**config.mk**
```make
export PLATFORM = ihp-sg13g2
export DESIGN_NAME = cipher_loader_flat
export DESIGN_NICKNAME = d
export VERILOG_FILES = /design/src/rtl/cipher_loader_if.sv /design/src/rtl/cipher_loader.sv /design/src/flat_wrapper.sv
export SDC_FILE = /design/constraint.sdc
export NUM_CORES = 1
export LEC_CHECK = 0
export ABC_AREA = 1
export BUFFER_PORTS_ARGS = -buffer_cell sg13g2_buf_4
export CAP_MARGIN = 20
export CORE_MARGIN = 35
export CORE_UTILIZATION = 51
export CTS_CLUSTER_SIZE = 4
export DETAILED_ROUTE_END_ITERATION = 6
export HOLD_SLACK_MARGIN = 0.1
export PLACE_DENSITY = 0.77
export SLEW_MARGIN = 20
export SYNTH_ARGS = -nofsm -noshare
export SYNTH_HDL_FRONTEND = slang
export SYNTH_SLANG_ARGS = --single-unit
```
**constraint.sdc**
```tcl
create_clock -name CLK -period 1.5 [get_ports CLK]
set_clock_uncertainty 0.2 [all_clocks]
set_input_delay 0.45 -clock CLK [delete_from_list [all_inputs] [get_ports CLK]]
set_output_delay 0.45 -clock CLK [all_outputs]
set_load 0.01 [all_outputs]
```
**src/rtl/cipher_loader_if.sv**
```systemverilog
// Serial-load bus between the link front end and the cipher loader.
// The host side drives RXD/CLEAR; the loader returns the assembled ciphertext and status.
interface cipher_loader_if #(
  parameter int ENQLEN = 10
);
  logic                  RXD;
  logic                  CLEAR;
  logic [8*ENQLEN-1:0]   CIPHER;
  logic                  READY;
  logic                  BYTE_STB;
  logic                  FRAME_ERR;
  logic [7:0]            COUNT;

  modport master (
    output RXD, CLEAR,
    input  CIPHER, READY, BYTE_STB, FRAME_ERR, COUNT
  );

  modport slave (
    input  RXD, CLEAR,
    output CIPHER, READY, BYTE_STB, FRAME_ERR, COUNT
  );
endinterface

```
**src/rtl/cipher_loader.sv**
```systemverilog
// Receives ENQLEN serial bytes (idle low, start high, stop low) and packs them
// into CIPHER, first byte in the top slot, for the password-cracker decoder.
module cipher_loader #(
  parameter int ENQLEN = 10,
  parameter int CLOCK  = 650
) (
  input  logic             CLK,
  input  logic             RESET,
  cipher_loader_if.slave   bus
);

  typedef enum logic [2:0] {IDLE, START, DATA, STOP, RESYNC, DONE} state_t;

  state_t              state, state_nxt;
  logic                rx_p0, rx_p1, rx;
  logic [9:0]          presc;
  logic [3:0]          sub;
  logic [2:0]          bit_idx;
  logic [7:0]          shift;
  logic [8*ENQLEN-1:0] cipher;
  logic [7:0]          count;
  logic                byte_stb, frame_err;
  logic                clr, tick;
  logic                zero_cnt, zero_sub, shift_en, commit, set_ferr;

  assign clr  = RESET || bus.CLEAR;
  assign rx   = rx_p1;
  assign tick = (presc == 10'(CLOCK));

  // Stage p0/p1: two-flop synchroniser for the asynchronous line
  always_ff @(posedge CLK) begin
    if (clr) begin
      rx_p0 <= 1'b0;
      rx_p1 <= 1'b0;
    end else begin
      rx_p0 <= bus.RXD;
      rx_p1 <= rx_p0;
    end
  end

  always_ff @(posedge CLK) begin
    if (clr) state <= IDLE;
    else     state <= state_nxt;
  end

  always_comb begin
    state_nxt = state;
    zero_cnt  = 1'b0;
    zero_sub  = 1'b0;
    shift_en  = 1'b0;
    commit    = 1'b0;
    set_ferr  = 1'b0;
    case (state)
      IDLE: if (rx) begin
        zero_cnt  = 1'b1;
        state_nxt = START;
      end
      START: if (tick && sub == 4'd7) begin
        if (rx) begin
          zero_sub  = 1'b1;
          state_nxt = DATA;
        end else begin
          state_nxt = IDLE;
        end
      end
      DATA: if (tick && sub == 4'd15) begin
        shift_en = 1'b1;
        if (bit_idx == 3'd7) state_nxt = STOP;
      end
      STOP: if (tick && sub == 4'd15) begin
        if (!rx) begin
          commit    = 1'b1;
          state_nxt = (count + 8'd1 == 8'(ENQLEN)) ? DONE : IDLE;
        end else begin
          set_ferr  = 1'b1;
          state_nxt = RESYNC;
        end
      end
      // Any high level restarts the 16-tick quiet window
      RESYNC: begin
        if (rx) zero_sub = 1'b1;
        else if (tick && sub == 4'd15) state_nxt = IDLE;
      end
      DONE:    state_nxt = DONE;
      default: state_nxt = IDLE;
    endcase
  end

  // Bit timing: prescaler, tick sub-counter, bit index
  always_ff @(posedge CLK) begin
    if (clr) begin
      presc   <= '0;
      sub     <= '0;
      bit_idx <= '0;
    end else begin
      if (zero_cnt || tick) presc <= '0;
      else                  presc <= presc + 10'd1;
      if (zero_cnt || zero_sub) sub <= '0;
      else if (tick)            sub <= sub + 4'd1;
      if (zero_cnt)      bit_idx <= '0;
      else if (shift_en) bit_idx <= bit_idx + 3'd1;
    end
  end

  always_ff @(posedge CLK) begin
    if (shift_en) shift <= {rx, shift[7:1]};
  end

  // Commit stage: slot write, byte count, strobe and sticky framing flag
  always_ff @(posedge CLK) begin
    if (clr) begin
      cipher    <= '0;
      count     <= '0;
      byte_stb  <= 1'b0;
      frame_err <= 1'b0;
    end else begin
      byte_stb <= commit;
      if (set_ferr) frame_err <= 1'b1;
      if (commit) begin
        count <= count + 8'd1;
        for (int n = 0; n < ENQLEN; n++) begin
          if (count == 8'(n)) cipher[8*(ENQLEN-n)-1 -: 8] <= shift;
        end
      end
    end
  end

  assign bus.CIPHER    = cipher;
  assign bus.COUNT     = count;
  assign bus.BYTE_STB  = byte_stb;
  assign bus.FRAME_ERR = frame_err;
  assign bus.READY     = (state == DONE);

endmodule

```
**src/flat_wrapper.sv**
```systemverilog
// flat-port wrapper written by rule: the top's interface ports become plain ports
module cipher_loader_flat 
#(
  parameter int ENQLEN = 10,
  parameter int CLOCK  = 650
)
  (CLK, RESET, bus_RXD, bus_CLEAR, bus_CIPHER, bus_READY, bus_BYTE_STB, bus_FRAME_ERR, bus_COUNT);
  cipher_loader_if #(.ENQLEN(ENQLEN)) bus_i ();
  input  logic CLK;
  input  logic RESET;
  input wire logic [$bits(bus_i.RXD)-1:0] bus_RXD;
  input wire logic [$bits(bus_i.CLEAR)-1:0] bus_CLEAR;
  output wire logic [$bits(bus_i.CIPHER)-1:0] bus_CIPHER;
  output wire logic [$bits(bus_i.READY)-1:0] bus_READY;
  output wire logic [$bits(bus_i.BYTE_STB)-1:0] bus_BYTE_STB;
  output wire logic [$bits(bus_i.FRAME_ERR)-1:0] bus_FRAME_ERR;
  output wire logic [$bits(bus_i.COUNT)-1:0] bus_COUNT;
  assign bus_i.RXD = bus_RXD;
  assign bus_i.CLEAR = bus_CLEAR;
  assign bus_CIPHER = bus_i.CIPHER;
  assign bus_READY = bus_i.READY;
  assign bus_BYTE_STB = bus_i.BYTE_STB;
  assign bus_FRAME_ERR = bus_i.FRAME_ERR;
  assign bus_COUNT = bus_i.COUNT;
  cipher_loader #(.ENQLEN(ENQLEN), .CLOCK(CLOCK)) u_core (.CLK(CLK), .RESET(RESET), .bus(bus_i));
endmodule
```
Yosys cells after proc, flatten, opt, wreduce, memory -nomap -nowiden --
Index checks and enable logic that the tools add are counted.
Storage, ports and cells: flip-flop bits (word level) 120, latch bits 0, memory bits (writable) 0, ROM bits 0, output and inout port bits 91, logic and storage cells 93, memories 0
Cells by class: add/subtract/negate cells 4, multipliers 0, divide/modulo/power cells 0, order comparisons 0, eq/ne operators 26, shift operators 0, muxes and demuxes 22, bitwise operators 0, reductions and logical operators 21
Operators by type and width (number):
- $eq 8x3->1 const B | 4
- $mux 3 | 9
- $eq 8x4->1 const B | 3
- $reduce_and 2->1 | 10
- $pmux 3 s6 | 1
- $eq 8x2->1 const B | 2
- $ne 2x1->1 const B | 6
- $add 10x1->10 const B | 1
- $eq 10x10->1 const B | 1
- $mux 1 | 10
- $eq 3x3->1 const B | 3
- $add 8x1->8 const B | 1
- $eq 8x1->1 const B | 1
- $logic_not 8->1 | 1
- $reduce_and 7->1 | 1
- $eq 3x2->1 const B | 2
- $reduce_or 2->1 | 3
- $add 4x1->4 const B | 1
- $eq 4x3->1 const B | 1
- $eq 4x4->1 const B | 1
- $add 3x1->3 const B | 1
- $eq 3x1->1 const B | 1
- $logic_not 3->1 | 1
- $logic_or 1x1->1 | 3
- 4 further kinds | 5

Logic depth before layout (Yosys ltp) --
Gate-level depths: netlist (run 1).
word-level depth 6, gate-level depth with buffers 12, mapped depth without buffers 11

Least setup slack after synthesis (run 1) --
OpenSTA, ideal clock, no wires.
kind flip-flop to flip-flop, start register u_core.count[0], in the netlist u_core.bus.COUNT[0], end register u_core.cipher[0], in the netlist u_core.bus.CIPHER[0], arrival time 1.170 ns, data required time 1.181 ns, path slack 0.011 ns, cell stages (with the launch flop) 12, path buffers 2, cells stage by stage dfrbpq_1 > buf_8 > nand2_2 > nor2_1 > xnor2_1 > nor2_1 > nand2_2 > nor2_2 > nand3_1 > buf_4 > nand2b_2 > nor2b_2
On the way: word-level cells in the longest chain between the ends 2
Ends and longest elaborated chain:
- from (decl) | line cipher_loader.sv:21 | logic [7:0] count;
- from (signal assigned) | line cipher_loader.sv:120 | count <= count + 8'd1;
- $eq 8x4->1 | line cipher_loader.sv:122 | if (count == 8'(n)) cipher[8*(ENQLEN-n)-1 -: 8] <= shift;
- $reduce_and 2->1 (no source line)
- to (signal, indexed assignment) | line cipher_loader.sv:122
- to (decl) | line cipher_loader.sv:20 | logic [8*ENQLEN-1:0] cipher;
Every way passes these cells. A chain may end at the register's enable or synchronous reset.

Final worst setup path (run 1) --
start register u_core.state[1], end register u_core.cipher[20], in the netlist u_core.bus.CIPHER[20]
On the way: word-level cells in the longest chain between the ends 3
Ends and longest elaborated chain:
- from (decl) | line cipher_loader.sv:14 | state_t state, state_nxt;
- from (signal assigned) | line cipher_loader.sv:43 | else state <= state_nxt;
- $eq 3x2->1 | line cipher_loader.sv:53 | case (state)
- $mux 1 | line cipher_loader.sv:53
- $reduce_and 2->1 (no source line)
Every way passes these cells.

==> impl_results.md, run 1 <==
* Status: finished, violations left
* Violated checks: max-fanout violations, negative setup slack
* Fin. Hold Viols at 0
* Max-cap violations at 0
* Final setup violation count at 55
* Tot GR Track Use at 7.213%
* Total CTS buffers at 49
* CP max stage cell: dfrbpq_2
* Area of the core at 20140 um^2
* Cell area after layout at 16090 um^2
* WHS at 0.09871 ns
* CP max stage delay at 0.19 ns
* Proportion of layout cells with a drive suffix above 1 at 36.11%
* Internal power at 7.543 mW
* CP bufs+invs at 3
* Worst Setup EP: u_core.bus.CIPHER[20]
* Critical path data arrival time at 1.64 ns
* Starting Density at 52.58%
* DR vias/cell at 5.630
* Min Clock Period, post-route at 1.591 ns
* Distinct cell type count after synthesis at 29
* WP data required at 1.54 ns
* Max_slew headroom at 90.16%
* Worst hold path type: register to register
* Worst setup SP type: register
* Post-Syn Area at 10590 um^2
* Die span in x at 214.1 um
* CP endpoint kind: register
* Xor/xnor share of the synthesized area at 0.6854%
* Worst skew pair latency at 0.36 ns
* Rows at 37
* Actual slew at the worst max-slew pin at 0.2468 ns
* Initial antenna violation count at 0
* DR WL/cell at 26.45 um
* CTS Root Cell: buf_8
* GRT overflow at 0
* Main combinational cell family by area after synthesis: simple AND/OR/NAND/NOR gates
* Highest Clock Rate at 628.7 MHz
* Clock share of power at 49.8%
* Sequential cell area fraction in the yosys report at 55.52%
* Post-synthesis mux area share at 0%
* Placer Congestion at 0.5475
* Final setup margin at -0.09071 ns
* Number of synthesized register bits at 120
* Number of global-route vias before repair at 5583
* WP depth at 10
* Post-Place Cell Area at 13210 um^2
* Ranking of synthesized cells by area: dfrbpq_1 56%, nand2_1 8.9%, a21oi_1 7.5%
* RSZ-0062 raised after global routing: yes
* Clock Sinks at 120
* Num ports at 95
* Port bufs at 94
* Post-route ant nets at 0
* Hpwl dp at 18.72 mm
* Placed cells at 919
* Routed wl Metal3 at 10.57 mm
* Seq pwr share at 48.8%
* Well Taps at 0
* Peak supply drop at 7.101 mV
* Crit path kind: register to register
* Clock transition at the registers of the reported paths at 0.02 ns
* Net count, final at 1020
* Largest net degree at the start of global routing at 17
* PD cells at 553.7 nW/um^2
* Initial DRC Count at 362
* First-pass GRT wire length at 38.03 mm
* Fillers at 752
* Clock Tree Buf Depth at 3
* Crit-path cells: buf_1, nand3_1, nor2_2, buf_1, nand2_2, nor2_2, buf_8, nand2_2, nand2_2, a21oi_2
* YS warnings at 1
* Crit path from: u_core.state[1]
* CTS tree: done
* Drt pass-1 iters at 4
* Comb power frac at 1.4%
* Worst-path maximum fanout at 8
* Cell count after synthesis at 651
* Top delay family on crit path: simple AND/OR/NAND/NOR gates
* Max-fanout violation count at 1
* Leak at 399.5 nW
* DRC violations left at 0
* Sw Pwr at 1.365 mW
* Final setup TNS at -1.713 ns
* Ant. Diodes at 0
* FF-to-FF path depth at 10
* Final slew viol count at 0
* Net Sw Frac at 15.33%
* Area delta synth->final at 51.94%
* Die H at 214.1 um
* Cell taking the most area after synthesis: dfrbpq_1
* FF-to-FF End: u_core.bus.CIPHER[20]
* Reg-to-reg slack, setup at -0.09 ns
* Main synth FF type: dfrbpq_1
* Die ar. at 45830 um^2
* Mean Syn Cell Area at 16.27 um^2
* Post-synthesis compound-gate area fraction at 8.944%
* Routed via count at 5754
* Simple-gate share of the synthesized area at 28.05%
* Yosys top cell area share at 55.52%
* WL Metal4 at 1.674 mm
* Wire length on Metal2 at 14.77 mm
* Top Metal Used: Metal5
* Tcrit/Tclk final at 106.0%
* Finished Layout Cells at 1022
* RR Startpoint: u_core.state[1]
* Routed WL at 27.03 mm
* H-tree depth at 5
* Pwr Total at 8.909 mW
* Most used cell, CP: nand2_2
-- how the worst min path moves through the flow --
stage                          start                     to  slack (ns)  depth (start not counted)
2_1_floorplan           u_core.rx_p0              u_core.rx        0.05                          1
3_3_place_gp            u_core.rx_p0              u_core.rx        0.05                          1
3_5_place_dp            u_core.rx_p0              u_core.rx        0.05                          1
4_1_cts        u_core.bus.CIPHER[49]  u_core.bus.CIPHER[49]        0.10                          2
5_1_grt        u_core.bus.CIPHER[61]  u_core.bus.CIPHER[61]        0.11                          2
6_report       u_core.bus.CIPHER[61]  u_core.bus.CIPHER[61]         0.1                          2
-- what timing repair did --
item                                    in CTS  in global routing
pin swaps                                   14                 50
setup buffers                               20                 26
resized for setup                           33                140
hold endpoints to repair                     4                  0
hold buffers                                 4                  0
endpoints found under the setup margin      54                104
-- stage by stage --
stage               util, %  setup slack, ns
global route          79.88          -0.1529
floorplan                 -          0.01079
global placement      65.59         0.006323
CTS                   75.16         -0.05535
detailed placement    65.59         -0.06604
finish                79.88         -0.09071
-- cell usage in the layout, fill, tap and decap left out, types with 12 or more instances in the layout --
| cell type | synthesis | layout |
|---|---|---|
| tiehi | 1 | 120 |
| dfrbpq_1 | 120 | 112 |
| buf_4 | 2 | 96 |
| nand2_2 | 15 | 89 |
| buf_1 | 24 | 87 |
| nand3_1 | 82 | 82 |
| buf_8 | 10 | 67 |
| a21oi_1 | 87 | 58 |
| nand2_1 | 130 | 56 |
| inv_1 | 37 | 42 |
| nor2_1 | 39 | 31 |
| a21oi_2 | 0 | 29 |
| buf_16 | 0 | 17 |
| nor2_2 | 8 | 16 |
| o21ai_1 | 16 | 16 |
| nor3_1 | 17 | 16 |
| buf_2 | 6 | 15 |
| nand4_1 | 12 | 12 |
| nor2b_2 | 11 | 12 |
-- worst reg2reg max path: stages (launching register included) --
cell      delay, ns
dfrbpq_2       0.19
buf_1          0.07
nand3_1        0.11
nor2_2         0.11
buf_1          0.10
nand2_2        0.12
nor2_2         0.15
buf_8          0.12
nand2_2        0.17
nand2_2        0.08
a21oi_2        0.07
-- layer usage --
layer   up-vias  global-route usage (%)
Metal1     2882                       -
Metal3      251                   10.55
Metal4        4                  0.2767
Metal5        -                       0
Metal2     2617                   18.95
-- power groups by stage --
stage                     logic (mW)  clock network, mW  registers, mW
after floorplan               0.0711                  0           4.38
after global placement        0.0982                  0           4.38
after detailed placement       0.101                  0           4.38
after CTS                      0.106               4.45           4.35
after global routing           0.139               4.62           4.35
final                          0.124               4.44           4.35
-- state kept, by name, indices dropped and copies added (netlist names), 3 cells and up --
| register | cells |
|---|---|
| u_core.presc | 10 |
| u_core.bus.COUNT | 8 |
| u_core.sub | 4 |
| u_core.shift | 8 |
| u_core.bit_idx | 3 |
| u_core.state | 3 |
| u_core.bus.CIPHER | 80 |
-- final cells by class --
class | count | area, um^2 | area share [%]
timing repair buffer | 237 | 3074 | 19.10
clock inverter | 8 | 43.55 | 0.2707
clock buffer | 49 | 1504 | 9.349
inverter | 39 | 235.9 | 1.466
multi-input combinational | 449 | 4467 | 27.77
tie | 120 | 870.9 | 5.413
sequential | 120 | 5893 | 36.63
-- synthesized netlist by cell type (8+ instances only) --
master,count
a21oi_1,87
buf_1,24
buf_8,10
dfrbpq_1,120
inv_1,37
nand2_1,130
nand2_2,15
nand2b_2,8
nand3_1,82
nand4_1,12
nor2_1,39
nor2_2,8
nor2b_2,11
nor3_1,17
o21ai_1,16
-- logic make-up after synthesis --
group | Yosys count
flip-flops | 120
XOR/XNOR | 5
AO/OA/AOI/OAI | 104
other | 1
AND/OR/NAND/NOR | 340
buffers and inverters | 81
No activity file was read; power rests on OpenSTA's default activity.
==> run 2: changes to the inputs <==
- REMOVE_ABC_BUFFERS: default -> 1
==> impl_results.md, run 2 (synthesis gave the netlist of run 1 again) <==
* Status: finished, violations left
* Violated checks: max-fanout violations, negative setup slack
* CTS Root Cell: buf_8
* Die ar. at 45830 um^2 (unchanged)
* Max_slew headroom at 89.62% (-0.54 points)
* Max reg flops at 80 (unchanged)
* CP max stage cell: dfrbpq_2
* Reg-to-reg slack, setup at -0.12 ns (-0.03 ns)
* Final setup violation count at 87 (+58%)
* GRT overflow at 0 (unchanged)
* FF-to-FF End: u_core.bus.CIPHER[35]
* Most common cell after layout, fill and taps aside: tiehi
* Hpwl dp at 18.27 mm (-2.4%)
* Tot GR Track Use at 7.312% (+0.099 points)
* Min Clock Period, post-route at 1.622 ns (+0.03150 ns)
* CP max stage delay at 0.20 ns (about the same)
* Die span in x at 214.1 um (unchanged)
* RSZ-0062 raised after global routing: yes
* WL Metal4 at 1.706 mm (+1.9%)
* Worst-path maximum fanout at 5 (-3)
* Final core utilization at 79.36% (-0.52 points)
* Actual slew at the worst max-slew pin at 0.2603 ns (+0.01353 ns)
* CP endpoint kind: register
* Placed cells at 924 (+0.54%)
* Number of global-route vias before repair at 5664 (+1.5%)
* Worst skew pair latency at 0.37 ns (about the same)
* Final slew viol count at 0 (unchanged)
* Crit path from: u_core.state[1]
* Wire length on Metal2 at 14.53 mm (-1.6%)
* Max-fanout violation count at 1 (unchanged)
* Critical path data arrival time at 1.65 ns (about the same)
* Top delay family on crit path: simple AND/OR/NAND/NOR gates
* Clock Sinks at 120 (unchanged)
* Final setup TNS at -5.434 ns (-3.721 ns)
* WHS at 0.1019 ns (+0.003221 ns)
* Clock transition at the registers of the reported paths at 0.02 ns (about the same)
* Post-route ant nets at 0 (unchanged)
* Starting Density at 52.58% (unchanged)
* Largest net degree at the start of global routing at 17 (unchanged)
* Initial antenna violation count at 0 (unchanged)
* Rows at 37 (unchanged)
* Placer Congestion at 0.5494 (+0.35%)
* WP depth at 11 (+1)
* Worst hold start: u_core.bus.CIPHER[46]
* Worst hold path type: register to register
* WP data required at 1.53 ns (about the same)
* Well Taps at 0 (unchanged)
* Internal power at 7.545 mW (about the same)
* Final setup margin at -0.1222 ns (-0.03150 ns)
* DRC violations left at 0 (unchanged)
* Drt pass-1 iters at 4 (unchanged)
* CP bufs+invs at 4 (+1)
* Clock Tree Buf Depth at 3 (unchanged)
* Routed WL at 27.68 mm (+2.4%)
* CTS tree: done
* Worst setup SP type: register
* Leak at 407.4 nW (+2.0%)
* DR vias/cell at 5.642 (+0.22%)
* Comb power frac at 1.4% (about the same)
* Proportion of layout cells with a drive suffix above 1 at 32.16% (-3.9 points)
* Tcrit/Tclk final at 108.1% (+2.1 points)
* FF-to-FF path depth at 11 (+1)
* Sw Pwr at 1.368 mW (+0.20%)
* DR WL/cell at 26.26 um (-0.70%)
* Pre-CTS WS at -0.06343 ns (+0.002610 ns)
* Clock share of power at 49.8% (about the same)
* Port bufs at 94 (unchanged)
* Initial DRC Count at 438 (+21%)
* Seq pwr share at 48.8% (about the same)
* Die H at 214.1 um (unchanged)
* Routed wl Metal3 at 11.43 mm (+8.1%)
* First-pass GRT wire length at 38.74 mm (+1.9%)
* Area of the core at 20140 um^2 (unchanged)
* Num ports at 95 (unchanged)
* Fin. Hold Viols at 0 (unchanged)
* Crit path kind: register to register
* Routed via count at 5947 (+3.4%)
* Finished Layout Cells at 1054 (+3.1%)
* Worst Setup EP: u_core.bus.CIPHER[35]
* Crit-path cells: buf_8, nand3_1, nor2_2, buf_1, nand2_2, buf_4, nor2_2, nand2_2, buf_1, nand2_1, a21oi_1
* RR Startpoint: u_core.state[1]
* Most frequent cells in the layout: 120 x tiehi, 114 x buf_1, 111 x dfrbpq_1
* H-tree depth at 5 (unchanged)
* PD cells at 557.7 nW/um^2 (+0.72%)
* Max-cap violations at 0 (unchanged)
* Peak supply drop at 16.53 mV (+130%)
* Net Sw Frac at 15.35% (+0.021 points)
* Total CTS buffers at 49 (unchanged)
* Net count, final at 1052 (+3.1%)
* Ant. Diodes at 0 (unchanged)
* Area delta synth->final at 50.94%
* Highest Clock Rate at 616.4 MHz (-1.9%)
## run 2: worst reg2reg max path, stage by stage (launching register included)
cell      delay [ns]
dfrbpq_2        0.20
buf_8           0.07
nand3_1         0.10
nor2_2          0.14
buf_1           0.12
nand2_2         0.06
buf_4           0.09
nor2_2          0.15
nand2_2         0.12
buf_1           0.11
nand2_1         0.05
a21oi_1         0.09
## run 2: final cells by class
class | count | area (um^2)
Sequential cell | 120 | 5895
Timing Repair Buffer | 269 | 3123
Tie cell | 120 | 870.9
Multi-Input combinational cell | 449 | 4316
Clock buffer | 49 | 1504
Fill cell | 740 | 4157
Inverter | 39 | 230.4
Clock inverter | 8 | 43.55
## run 2: what timing repair did
action | 4_1_cts | 5_1_grt
hold endpoints to repair | 4 | 0
endpoints found under the setup margin | 57 | 113
setup buffers | 33 | 37
pin swaps | 18 | 64
cloned | 0 | 0
hold buffers | 4 | 0
resized for setup | 30 | 98
## run 2: how the worst min path moves through the flow
stage / endpoint / slack, ns / cells after the start
final: u_core.bus.CIPHER[46] / 0.10 / 2
after global routing: u_core.bus.CIPHER[47] / 0.11 / 2
after CTS: u_core.bus.CIPHER[46] / 0.11 / 2
after detailed placement: u_core.rx / 0.06 / 1
after global placement: u_core.rx / 0.05 / 1
after floorplan: u_core.rx / 0.05 / 1
## run 2: metal layers
| layer | global-route usage [%] | part of all wire (%) |
|---|---|---|
| Metal5 | 0 | 0.047 |
| Metal4 | 0.1908 | 6.2 |
| Metal3 | 11.37 | 41 |
| Metal2 | 18.44 | 53 |
## run 2: through the flow
stage	power, mW	cell area [um^2]
after global routing	9.111	15980
after global placement	4.479	13250
after CTS	8.904	15250
after detailed placement	4.481	13250
final	8.914	15980
after floorplan	4.447	10960
## run 2: power by group through the flow
stage                     sequential (mW)  clock (mW)  combinational, mW
after floorplan                      4.38           0             0.0663
after global placement               4.38           0             0.0997
after detailed placement             4.38           0              0.102
after CTS                            4.35        4.45              0.109
after global routing                 4.35        4.63              0.139
final                                4.35        4.44              0.124
